File: src/rtl/seq_div.sv
// Multi-cycle unsigned restoring divider: 16-bit dividend / 8-bit divisor, one quotient bit per clock.
// Optional zero-divisor short cut enabled by defining SEQ_DIV_ZERO_CHECK_EN.
module seq_div (
    input  logic        clk,
    input  logic        rst,
    input  logic        start,
    input  logic [15:0] y,
    input  logic [7:0]  b,
    output logic [15:0] q,
    output logic [7:0]  r,
    output logic        busy,
    output logic        done,
    output logic        dz
);

    typedef enum logic [1:0] {
        S_IDLE = 2'd0,
        S_RUN  = 2'd1,
        S_DONE = 2'd2
    } state_t;

    state_t      state_q, state_d;
    logic [3:0]  cnt_q, cnt_d;
    logic [8:0]  pr_q, pr_d;
    // Dividend bits leave at the MSB while quotient bits enter at the LSB.
    logic [15:0] dvd_q, dvd_d;
    logic [7:0]  dvs_q, dvs_d;
    logic [15:0] q_q, q_d;
    logic [7:0]  r_q, r_d;
    logic        busy_q, busy_d;
    logic        done_q, done_d;
    logic [8:0]  pr_shift;
    logic        q_bit;
`ifdef SEQ_DIV_ZERO_CHECK_EN
    logic        zero_q, zero_d;
    logic        dz_q, dz_d;
`endif

    always_comb begin
        state_d  = state_q;
        cnt_d    = cnt_q;
        pr_d     = pr_q;
        dvd_d    = dvd_q;
        dvs_d    = dvs_q;
        q_d      = q_q;
        r_d      = r_q;
        done_d   = 1'b0;
        pr_shift = {pr_q[7:0], dvd_q[15]};
        q_bit    = (pr_shift >= {1'b0, dvs_q});
`ifdef SEQ_DIV_ZERO_CHECK_EN
        zero_d   = zero_q;
        dz_d     = dz_q;
`endif
        case (state_q)
            S_IDLE: begin
                if (start) begin
                    dvd_d   = y;
                    dvs_d   = b;
                    pr_d    = 9'd0;
                    cnt_d   = 4'd0;
                    state_d = S_RUN;
`ifdef SEQ_DIV_ZERO_CHECK_EN
                    zero_d  = 1'b0;
                    // Preload exactly what the full iteration would produce for b==0.
                    if (b == 8'd0) begin
                        dvd_d   = 16'hFFFF;
                        pr_d    = {1'b0, y[7:0]};
                        zero_d  = 1'b1;
                        state_d = S_DONE;
                    end
`endif
                end
            end
            S_RUN: begin
                pr_d  = q_bit ? (pr_shift - {1'b0, dvs_q}) : pr_shift;
                dvd_d = {dvd_q[14:0], q_bit};
                cnt_d = cnt_q + 4'd1;
                if (cnt_q == 4'd15) begin
                    state_d = S_DONE;
                end
            end
            S_DONE: begin
                q_d     = dvd_q;
                r_d     = pr_q[7:0];
                done_d  = 1'b1;
                state_d = S_IDLE;
`ifdef SEQ_DIV_ZERO_CHECK_EN
                dz_d    = zero_q;
`endif
            end
            default: begin
                state_d = S_IDLE;
            end
        endcase
`ifdef SEQ_DIV_ZERO_CHECK_EN
        busy_d = (state_d == S_RUN) || ((state_d == S_DONE) && !zero_d);
`else
        busy_d = (state_d == S_RUN) || (state_d == S_DONE);
`endif
    end

    always_ff @(posedge clk) begin
        if (rst) begin
            state_q <= S_IDLE;
            cnt_q   <= 4'd0;
            pr_q    <= 9'd0;
            dvd_q   <= 16'd0;
            dvs_q   <= 8'd0;
            q_q     <= 16'd0;
            r_q     <= 8'd0;
            busy_q  <= 1'b0;
            done_q  <= 1'b0;
`ifdef SEQ_DIV_ZERO_CHECK_EN
            zero_q  <= 1'b0;
            dz_q    <= 1'b0;
`endif
        end else begin
            state_q <= state_d;
            cnt_q   <= cnt_d;
            pr_q    <= pr_d;
            dvd_q   <= dvd_d;
            dvs_q   <= dvs_d;
            q_q     <= q_d;
            r_q     <= r_d;
            busy_q  <= busy_d;
            done_q  <= done_d;
`ifdef SEQ_DIV_ZERO_CHECK_EN
            zero_q  <= zero_d;
            dz_q    <= dz_d;
`endif
        end
    end

    assign q    = q_q;
    assign r    = r_q;
    assign busy = busy_q;
    assign done = done_q;
`ifdef SEQ_DIV_ZERO_CHECK_EN
    assign dz   = dz_q;
`else
    assign dz   = 1'b0;
`endif

endmodule

File: config.mk
export PLATFORM = ihp-sg13g2
export DESIGN_NAME = seq_div
export DESIGN_NICKNAME = d
export VERILOG_FILES = /design/src/rtl/seq_div.sv
export SDC_FILE = /design/constraint.sdc
export NUM_CORES = 1
export LEC_CHECK = 0
export BUFFER_PORTS_ARGS = -buffer_cell sg13g2_buf_2
export CORE_MARGIN = 35
export CORE_UTILIZATION = 30
export CTS_CLUSTER_DIAMETER = 150
export DETAILED_ROUTE_END_ITERATION = 12
export PLACE_DENSITY = 0.56
export SYNTH_ARGS = -nofsm -noshare
export SYNTH_HDL_FRONTEND = slang
export SYNTH_SLANG_ARGS = --single-unit
File: constraint.sdc
create_clock -name clk -period 2.2 [get_ports clk]
set_input_delay 0.22 -clock clk [delete_from_list [all_inputs] [get_ports clk]]
set_output_delay 0.22 -clock clk [all_outputs]
set_load 0.01 [all_outputs]
== Word-level counts from Yosys, hierarchy flattened ==
Cells that the tools add are included.
Operators by class
  add/subtract/negate cells: 2
  order comparisons: 1
  eq/ne operators: 6
  mux-type cells: 11
  reduce and logical (&&, ||, !) cells: 5
Operators by type and width (count)
  case mux 16 bit (2 select lines): 1
  2-to-1 mux 16 bit: 1
  2-to-1 mux 8 bit: 2
  case mux 8 bit (2 select lines): 1
  greater-or-equal comparator 9 x 8 -> 1 bit: 1
  case mux 4 bit (2 select lines): 1
  subtractor 8 bit: 1
  adder 4 x 1 -> 4 bit (second input constant): 1
  equality test 2 x 1 -> 1 bit (second input constant): 2
  equality test 2 bit (second input constant): 2
  equality test 4 bit (second input constant): 1
  2-to-1 mux 2 bit: 2
  2-to-1 mux 4 bit: 1
  case mux 2 bit (2 select lines): 1
  AND reduction 2 bit: 2
  logical NOT 2 bit: 1
  != test 2 bit (second input constant): 1
  nonzero test 2 bit: 1
  logical OR 1 bit: 1
  2-to-1 mux 1 bit: 1
Storage, ports and cells
  register bits: 64
  input bits: 27
  output and inout bits: 27
  logic and storage cells: 34

== Depth between registers and ports, before layout ==
Gate-level depths: netlist (run 1).
  depth in word-level cells: 5
  depth in mapped cells: 8
  mapped depth without buffers: 7

== Worst setup path before layout (run 1) ==
No wires, ideal clock.
  path kind: reg2reg
  from: reg dvs_q[0]
  to: reg pr_q[5]
  library setup time: 0.124 ns
  arrival time: 1.134 ns
  data required time: 2.076 ns
  setup slack: 0.942 ns
  cell stages (with the launch flop): 8
  path buffers: 0
  clock period less this slack: 1.258 ns
  cells stage by stage: dfrbpq_1 -> nor2b_2 -> a21oi_1 -> o21ai_1 -> nand4_1 -> nand2_2 -> nor4_1 -> or4_1
Between the ends
  longest elaborated chain between the ends: 3
  elaborated cells on any way between the ends: 4
  those cells by class: add/sub (1); order compare (1); mux (2)
Ends and longest elaborated chain
  start: declaration: line 27  | logic [7:0] dvs_q, dvs_d;
  start signal: assignment: line 122  | dvs_q <= dvs_d;
  subtractor 8 bit or greater-or-equal comparator 9 x 8 -> 1 bit (tied branches): line 75, 49
  2-to-1 mux 8 bit *: line 75  | pr_d = q_bit ? (pr_shift - {1'b0, dvs_q}) : pr_shift;
  case mux 8 bit (2 select lines) *: line 54  | case (state_q)
  end signal: assignment: line 120  | pr_q <= pr_d;
  end: declaration: line 24  | logic [8:0] pr_q, pr_d;
Every way passes the cells marked *; elsewhere a longest branch is shown, timed or not.
A chain may end at the register's enable or synchronous reset.

== Worst setup path after layout (run 1) ==
  from: reg pr_q[0]
  to: reg pr_q[5]
Between the ends
  longest elaborated chain between the ends: 3
  elaborated cells on any way between the ends: 4
  those cells by class: add/sub (1); order compare (1); mux (2)
Ends and longest elaborated chain (line)
  subtractor 8 bit or greater-or-equal comparator 9 x 8 -> 1 bit (tied branches): 75, 49
  2-to-1 mux 8 bit *: 75
  case mux 8 bit (2 select lines) *: 54
Marks and branches as above.

==> flow_summary.yaml, run 1 <==
drt:
  antenna_left: 0
  dr.pass1.iters: 4
  wl_per_cell_um: 25.1
  drtIter0Drc: 145
  via_count: 2819
  drc: 0
  drt-total-wl_um: 13000
  vias_per_cell: 5.45
power:
  p_per_area_nw_per_um2: 438
  peakVddDrop_mv: 8.44
  leakage_nw: 755
  report.power.total_mw: 3.40
yosys:
  synthMuxAreaShare: 0.0509
  synth_compound_area_frac: 0.112
  ys_ff_latch: 64
  synth_simple_gate_area_share: 0.267
  synth-main-ff-cell: "dfrbpq_1"
  synth_area_leader_cell: "dfrbpq_1"
  synth_top_area_frac: 0.517
  synth_warnings: 1
  synth_area_sq_um: 6060
  synth_area_leaders: "dfrbpq_1 (52%), nand2_1 (8.9%), a21oi_1 (6.4%)"
  syn_inst: 381
  yosys-top-cells-count: "nand2_1 (74), dfrbpq_1 (64), a21oi_1 (43), nor2_1 (43), buf_1 (18)"
  yosys.cell_types.count: 35
  synth_xor_area_frac: 0.0192
  yosysMostFrequentCell: "nand2_1"
  seq_area_frac_synth: 0.517
  synth_comb_area_leader: "simple AND/OR/NAND/NOR gates"
  avgSynthCellArea_sq_um: 15.9
status:
  violations: "fanout limit"
  outcome: "finished, violations left"
clocking:
  ctsHoldBuffers: 0
  root_buffer: "buf_8"
  post_cts_resized: 0
  clk_path_buf_depth: 2
  cts_inserted_buffers: 17
  htreeDepth: 4
  clk_latency_ps: 290
  clkTransAtPathRegs_ps: 30
  cts_sinks: 64
  post-cts-setup-buffer-count: 0
  cts_tree: "built"
sta:
  setup_tns_ps: 0
  rsz0062_at_grt: "no"
  setup_viol: 0
  relSlewSlack: 0.810
  post-route-min-period_ps: 1510
  fin_worst_skew_ps: 6.36
  hold_viol: 0
  drv_slew: 0
  drv_fanout: 1
  post-route-period-util: 0.684
  tightest_slew_ps: 475
  max_clock_freq_mhz: 664
floorplan:
  dieHeight_um: 212
  die_w_um: 212
  fp-row-count: 36
  tap_cells: 0
  core-area_sq_um: 19300
  dieArea_sq_um: 45000
  pin_count: 54
  start_util: 0.314
setup_path:
  crit_slowest_cell: "a221oi_1"
  r2r.worst_path.cells: 7
  crit_fanout: 5
  crit_top_cell: "a221oi_1"
  worst-path-stages: 7
  end_kind: "flip-flop"
  cp.required_ps: 2370
  crit_family: "simple AND/OR/NAND/NOR gates"
  worst-path-buf-inv: 0
  critPathLaunchType: "flip-flop"
  cpPeakStageDelay_ps: 290
  timing.setup.critical_path_class: "reg2reg"
  crit_chain: "nand2b_1 > a221oi_1 > or2_1 > a221oi_1 > nor4_2 > nor4_1 > or4_1"
  arrival_ps: 1680
placement:
  dp.final_hpwl_um: 10300
  io_buffers: 52
  gp_congestion: 0.484
layout:
  drive_above_1_share: 0.145
  syn2layout_area_growth_pct: 27.9
  diodes: 0
  nNetsFinal: 546
global_routing:
  grt_pass1_wl_um: 20000
  antenna_found_initial: 0
  grt.total_usage: 0.0395
  grt_max_degree: 17
  grt_pass1_vias: 3038
  grt_overflow: 0
min_path:
  hold_path_class: "in2reg"
  holdPathStages: 3
run:
  max_cap_violations: 0
## cells by family after synthesis
family / after synthesis
DFF: 64
other: 2
AOI/OAI and AO/OA: 70
xor gates and xnor gates: 8
and+or+nand+nor: 194
buffers and inverters: 26
muxes: 17
## registers in the layout (all words and copies together) (netlist names)
name and flops:
q 16, r 8, state_q 2, pr_q 8
busy 1, done 1, dvs_q 8, dvd_q 16
cnt_q 4
## placed cells by master (no fill, tap or decap), types with 2 or more instances in the layout
master,count
nand2_1,74
dfrbpq_1,64
tiehi,64
buf_2,52
a21oi_1,43
nor2_1,43
buf_1,25
o21ai_1,17
nor3_1,17
mux2_1,17
buf_16,16
nand2b_1,14
nand3_1,12
nor2b_1,6
nand4_1,5
inv_1,5
a221oi_1,5
and2_1,5
xor2_1,5
or2_1,4
and3_1,3
a22oi_1,3
xnor2_1,3
nand3b_1,2
or3_1,2
## through the flow
stage | hold slack [ps] | worst slack, ps | util | cells | instance area [sq um]
6_report | 98.0 | 694 | 0.401 | 517 | 7750
5_1_grt | 48.9 | 528 | 0.401 | 517 | 7750
4_1_cts | 89.5 | 705 | 0.401 | 517 | 7750
3_5_place_dp | 290 | 714 | 0.362 | 500 | 7010
3_3_place_gp | 286 | 758 | 0.362 | 500 | 7010
2_1_floorplan | 284 | 942 | - | 444 | 6520
## area by class of cell
cell class | instances | area (sq um)
Sequential cell | 64 | 3140
Tie cell | 65 | 472
Fill cell | 1253 | 11600
Timing Repair Buffer | 77 | 653
Clock buffer | 17 | 749
Multi-Input combinational cell | 289 | 2720
Inverter | 5 | 27.2
## worst min-delay path, delay by kind of cell
family,cells,cell delay (ps)
compound gates,1,40
buf+inv,1,60
simple gates,1,30
## final timing paths
| path | slack, ps | to | startpoint |
|---|---|---|---|
| max | 690 | pr_q[5] | pr_q[0] |
| min | 100 | dvs_q[1] | b[1] |
| max reg2reg | 690 | pr_q[5] | pr_q[0] |
| min reg2reg | 290 | q[3] | q[3] |
## metal layers
metal,track usage,vias up,part of all wire,routed length (um)
Metal5,0,-,0,0
Metal4,0,0,0.010,133
Metal3,0.0643,24,0.45,5880
Metal2,0.0969,1248,0.54,6950
Metal1,-,1547,-,-
## power breakdown
part / internal (mW) / switching [mW]
Combinational: 0.0990 / 0.132
Sequential: 1.63 / 0.0314
Clock: 1.09 / 0.413
(Power assumes the default switching activity.)
==> run 2: changes to the inputs <==
clock period = 1.4 ns   (was 2.2 ns; I/O delays follow)
==> run 2 against run 1 <==
- the run still ends with fanout limit unresolved
- clock power rose by 57%
- fmax rose by 8.7%
- setup slack got worse by 680 ps
- via count is 5.5% higher
- wire length up 2.4%
- count of clock-buffer cells in the layout is the same
- combinational power rose by 82%
- design area grew 3.6%
- non-clock buffer count increased by 32
- critical path depth up 3
- critical path type unchanged
==> flow_summary.yaml, run 2 (same netlist as run 1, synthesis figures left out) <==
status:
  outcome: "finished, violations left"
  violations: "fanout limit"
setup_path:
  critPathCapture: "pr_q[5]"
  cp.required_ps: 1570
  critPathLaunchType: "flip-flop"
  crit_fanout: 4
  r2r.worst_path.cells: 10
  timing.setup.critical_path_class: "reg2reg"
  arrival_ps: 1550
  cp-startpoint: "dvs_q[1]"
  rrSetupSlack_ps: 20
  end_kind: "flip-flop"
  r2r_start: "dvs_q[1]"
  timing.rr.end: "pr_q[5]"
drt:
  drt-total-wl_um: 13300
  drtIter0Drc: 154
  via_count: 2975
  dr.pass1.iters: 4
  vias_per_cell: 5.42
  antenna_left: 0
  drc: 0
  wl_per_cell_um: 24.2
layout:
  syn2layout_area_growth_pct: 32.4
  final_area_sq_um: 8030
  diodes: 0
  drive_above_1_share: 0.160
  final_common_cell: "nand2_1"
  layout_common_cells: "nand2_1 (74), tiehi (64), dfrbpq_1 (60), buf_2 (58), buf_1 (49)"
  nNetsFinal: 578
clocking:
  clkTransAtPathRegs_ps: 30
  root_buffer: "buf_8"
  clk_path_buf_depth: 2
  cts_tree: "built"
  cts_sinks: 64
  clk_latency_ps: 290
  cts_inserted_buffers: 17
  htreeDepth: 4
sta:
  drv_slew: 0
  rsz0062_at_grt: "yes"
  layout_setup_ws_ps: 15.2
  setup_viol: 0
  hold_viol: 0
  post-route-period-util: 0.989
  relSlewSlack: 0.876
  drv_fanout: 1
  tightest_slew_ps: 312
  max_clock_freq_mhz: 722
  fin_worst_skew_ps: 3.54
  post-route-min-period_ps: 1380
power:
  peakVddDrop_mv: 5.00
  report.power.total_mw: 5.38
  leakage_nw: 746
  p_per_area_nw_per_um2: 670
floorplan:
  tap_cells: 0
  start_util: 0.314
  fp-row-count: 36
  dieArea_sq_um: 45000
  die_w_um: 212
  core-area_sq_um: 19300
  pin_count: 54
  dieHeight_um: 212
min_path:
  hold_path.startpoint: "b[6]"
  hold_path_class: "in2reg"
global_routing:
  grt_pass1_wl_um: 20100
  grt_pass1_vias: 3057
  grt_max_degree: 17
  grt.total_usage: 0.0391
  grt_overflow: 0
  antenna_found_initial: 0
placement:
  dp.final_hpwl_um: 10500
  dp_slack_ps: -5.81
  post_dp_cell_area_sq_um: 7150
  gp_congestion: 0.484
  io_buffers: 52
run:
  max_cap_violations: 0
## run 2: area by class of cell
cell class              instances  area [sq um]
fillers                      1220         11300
clock buffers                  17           749
flip-flops and latches         64          3140
repair buffers                109           913
inverters                       5          27.2
multi-input cells             289          2730
tie cells                      65           472
## run 2: power by group
part	internal, mW	total (mW)	switching, mW
sequential	2.57	2.61	0.0378
clock	1.70	2.35	0.644
combinational	0.190	0.420	0.230
total	4.46	5.38	0.912
## run 2: worst min-delay path by stage
| stage | to | slack [ps] | depth (start not counted) |
|---|---|---|---|
| final | dvs_q[6] | 20 | 3 |
| after global routing | dvs_q[3] | 5 | 3 |
| after CTS | dvs_q[7] | 6 | 3 |
| after floorplan | dvs_q[0] | 250 | 2 |
| after detailed placement | q[10] | 290 | 2 |
| after global placement | q[2] | 290 | 2 |
## run 2: metrics by stage
| stage | hold WS (ps) | TNS, ps | util | std cells |
|---|---|---|---|---|
| after floorplan | 246 | 0 | - | 444 |
| after CTS | 6.13 | 0 | 0.412 | 542 |
| final | 22.2 | 0 | 0.415 | 549 |
| after global placement | 286 | 0 | 0.370 | 519 |
| after detailed placement | 291 | -5.81 | 0.370 | 519 |
| after global routing | 4.99 | -95.5 | 0.415 | 549 |
## run 2: critical path, cell delays in order (launching register included)
cell and delay, ps:
dfrbpq_2 190, nand2b_1 110, a221oi_1 170, buf_2 140, o21ai_1 70, nand4_1 60, buf_4 100, buf_1 80
nand2_2 60, and3_1 90, or4_1 190
## run 2: what timing repair did
action | CTS | global route
hold endpoints to repair | 0 | 1
setup buffers | 6 | 6
gates resized for setup | 4 | 3
endpoints found under the setup margin | 1 | 2
hold buffers | 0 | 1
pin swaps | 7 | 11
## run 2: routing by layer
| metal | up-vias | GRT usage | wire length, um |
|---|---|---|---|
| Metal5 | - | 0 | 0 |
| Metal1 | 1616 | - | - |
| Metal3 | 43 | 0.0638 | 5920 |
| Metal2 | 1316 | 0.0958 | 7130 |
| Metal4 | 0 | 0 | 228 |
==> run 3: changes to the inputs <==
CORE_UTILIZATION = 25   (was 30)
PLACE_DENSITY = 0.49   (was 0.56)
REMOVE_ABC_BUFFERS = 1   (was not set)
==> run 3 against run 2 <==
- sequential power is essentially flat
- die area increased by 13%
- global-route usage is 0.37 points lower
- sequential share of layout area grew 0.29 points
- via count is 2.7% lower
- setup slack gained 70 ps
- final cell count fell by 1.5%
- the run still ends with fanout limit unresolved
- design area decreased by 0.75%
- largest cell class unchanged
- critical path type unchanged
- flip-flop and latch count did not move
==> flow_summary.yaml, run 3 (same netlist as run 1, synthesis figures left out) <==
clocking:
  clk_latency_ps: 290
  clkTransAtPathRegs_ps: 30
  cts_sinks: 64
  clk_path_buf_depth: 2
  root_buffer: "buf_8"
  htreeDepth: 4
  cts_tree: "built"
  cts_inserted_buffers: 17
floorplan:
  tap_cells: 0
  start_util: 0.258
  die_w_um: 226
  core-area_sq_um: 23500
  dieHeight_um: 226
  pin_count: 54
  dieArea_sq_um: 51000
  fp-row-count: 40
drt:
  drt-total-wl_um: 13200
  via_count: 2894
  wl_per_cell_um: 24.3
  dr_wl_metal4_um: 192
  vias_per_cell: 5.35
  highest_layer: "Metal4"
  dr.pass1.iters: 4
  wl_metal2_um: 6740
  antenna_left: 0
  dr_wl_metal3_um: 6220
  drtIter0Drc: 116
  drc: 0
power:
  switching_share: 0.171
  clkPwrFrac: 0.439
  p_switching_mw: 0.918
  report.power.total_mw: 5.37
  comb_power_share: 0.075
  peakVddDrop_mv: 15.3
  leakage_nw: 1000
  sequentialPowerShare: 0.485
  p_per_area_nw_per_um2: 674
  intPower_mw: 4.45
setup_path:
  end_kind: "flip-flop"
  arrival_ps: 1490
  crit_chain: "nand2b_1 > a221oi_1 > buf_2 > o21ai_1 > a221oi_1 > nor4_2 > and3_1 > or4_1"
  critPathLaunchType: "flip-flop"
  cpPeakStageDelay_ps: 190
  crit_fanout: 4
  timing.setup.critical_path_class: "reg2reg"
  crit_top_cell: "a221oi_1"
  cp.required_ps: 1570
  crit_slowest_cell: "dfrbpq_2"
layout:
  final_common_cell: "nand2_1"
  regArea_sq_um: 3140
  drive_above_1_share: 0.165
  utilization: 0.339
  fillers: 1576
  stdcell_count: 541
  diodes: 0
  multi_input_area_sq_um: 2730
  final_area_sq_um: 7970
  syn2layout_area_growth_pct: 31.4
  nNetsFinal: 570
  layout_common_cells: "nand2_1 (74), tiehi (64), dfrbpq_1 (60), buf_2 (59), a21oi_1 (43)"
sta:
  post-route-min-period_ps: 1310
  setup_tns_ps: 0
  max_clock_freq_mhz: 761
  hold_viol: 0
  fin_worst_skew_ps: 5.67
  rsz0062_at_grt: "yes"
  post-route-period-util: 0.939
  relSlewSlack: 0.836
  whs_ps: 16.8
  layout_setup_ws_ps: 85.4
  tightest_slew_ps: 412
  setup_viol: 0
  drv_fanout: 1
  drv_slew: 0
global_routing:
  antenna_found_initial: 0
  grt_pass1_vias: 3125
  grt.total_usage: 0.0354
  grt_pass1_wl_um: 20200
  grt_max_degree: 17
  grt_overflow: 0
placement:
  io_buffers: 52
  gp_congestion: 0.493
  post_dp_cell_area_sq_um: 7140
  dp.final_hpwl_um: 10600
  place_inst: 517
  dp_slack_ps: -23.8
status:
  outcome: "finished, violations left"
  violations: "fanout limit"
min_path:
  hold_path_class: "in2reg"
run:
  max_cap_violations: 0
==> run 3: changes by cell type in the layout (fill, tap and decap cells not counted) <==
cell,before,now
buf_1,49,41
a21oi_1,42,43
a21oi_2,2,1
buf_2,58,59
dlygate4sd3_1,1,0
nor4_1,1,0
nor4_2,1,2
==> run 3: final timing paths <==
path,start,endpoint,slack [ps],cells past startpoint
worst max-delay path,dvs_q[1],pr_q[5],90,8
worst min-delay path,b[5],dvs_q[5],20,3
worst max register to register,dvs_q[1],pr_q[5],90,8
worst min register to register,q[9],q[9],300,2
==> run 3: critical path, delay by kind of cell (launching register included) <==
family	cells	cell delay, ps
buffers and inverters	1	140
DFF	1	190
AOI/OAI and AO/OA	3	390
and+or+nand+nor	4	480
==> run 3: layout make-up <==
type,count,area share
Multi-Input combinational cell,289,0.343
Tie cell,65,0.0592
Sequential cell,64,0.394
Clock buffer,17,0.0940
Timing Repair Buffer,101,0.106
Inverter,5,0.00341
==> run 3: what timing repair did <==
action                     in CTS  in global routing
pin swaps                       2                  9
hold buffers                    0                  0
setup buffers                   2                  5
gates resized for setup         0                  6
hold endpoints to repair        0                  0
setup endpoints to repair       5                  6
==> run 3: power groups by stage <==
| stage | registers [mW] | logic (mW) | clock network, mW |
|---|---|---|---|
| 2_1_floorplan | 2.62 | 0.252 | 0 |
| 3_3_place_gp | 2.63 | 0.382 | 0 |
| 3_5_place_dp | 2.63 | 0.384 | 0 |
| 4_1_cts | 2.61 | 0.395 | 2.41 |
| 5_1_grt | 2.61 | 0.459 | 2.49 |
| 6_report | 2.61 | 0.405 | 2.36 |
==> run 3: metal layers <==
layer   vias up  track usage
Metal1     1599            -
Metal4        0     0.000920
Metal2     1269       0.0808
Metal3       26       0.0617
Metal5        -            0
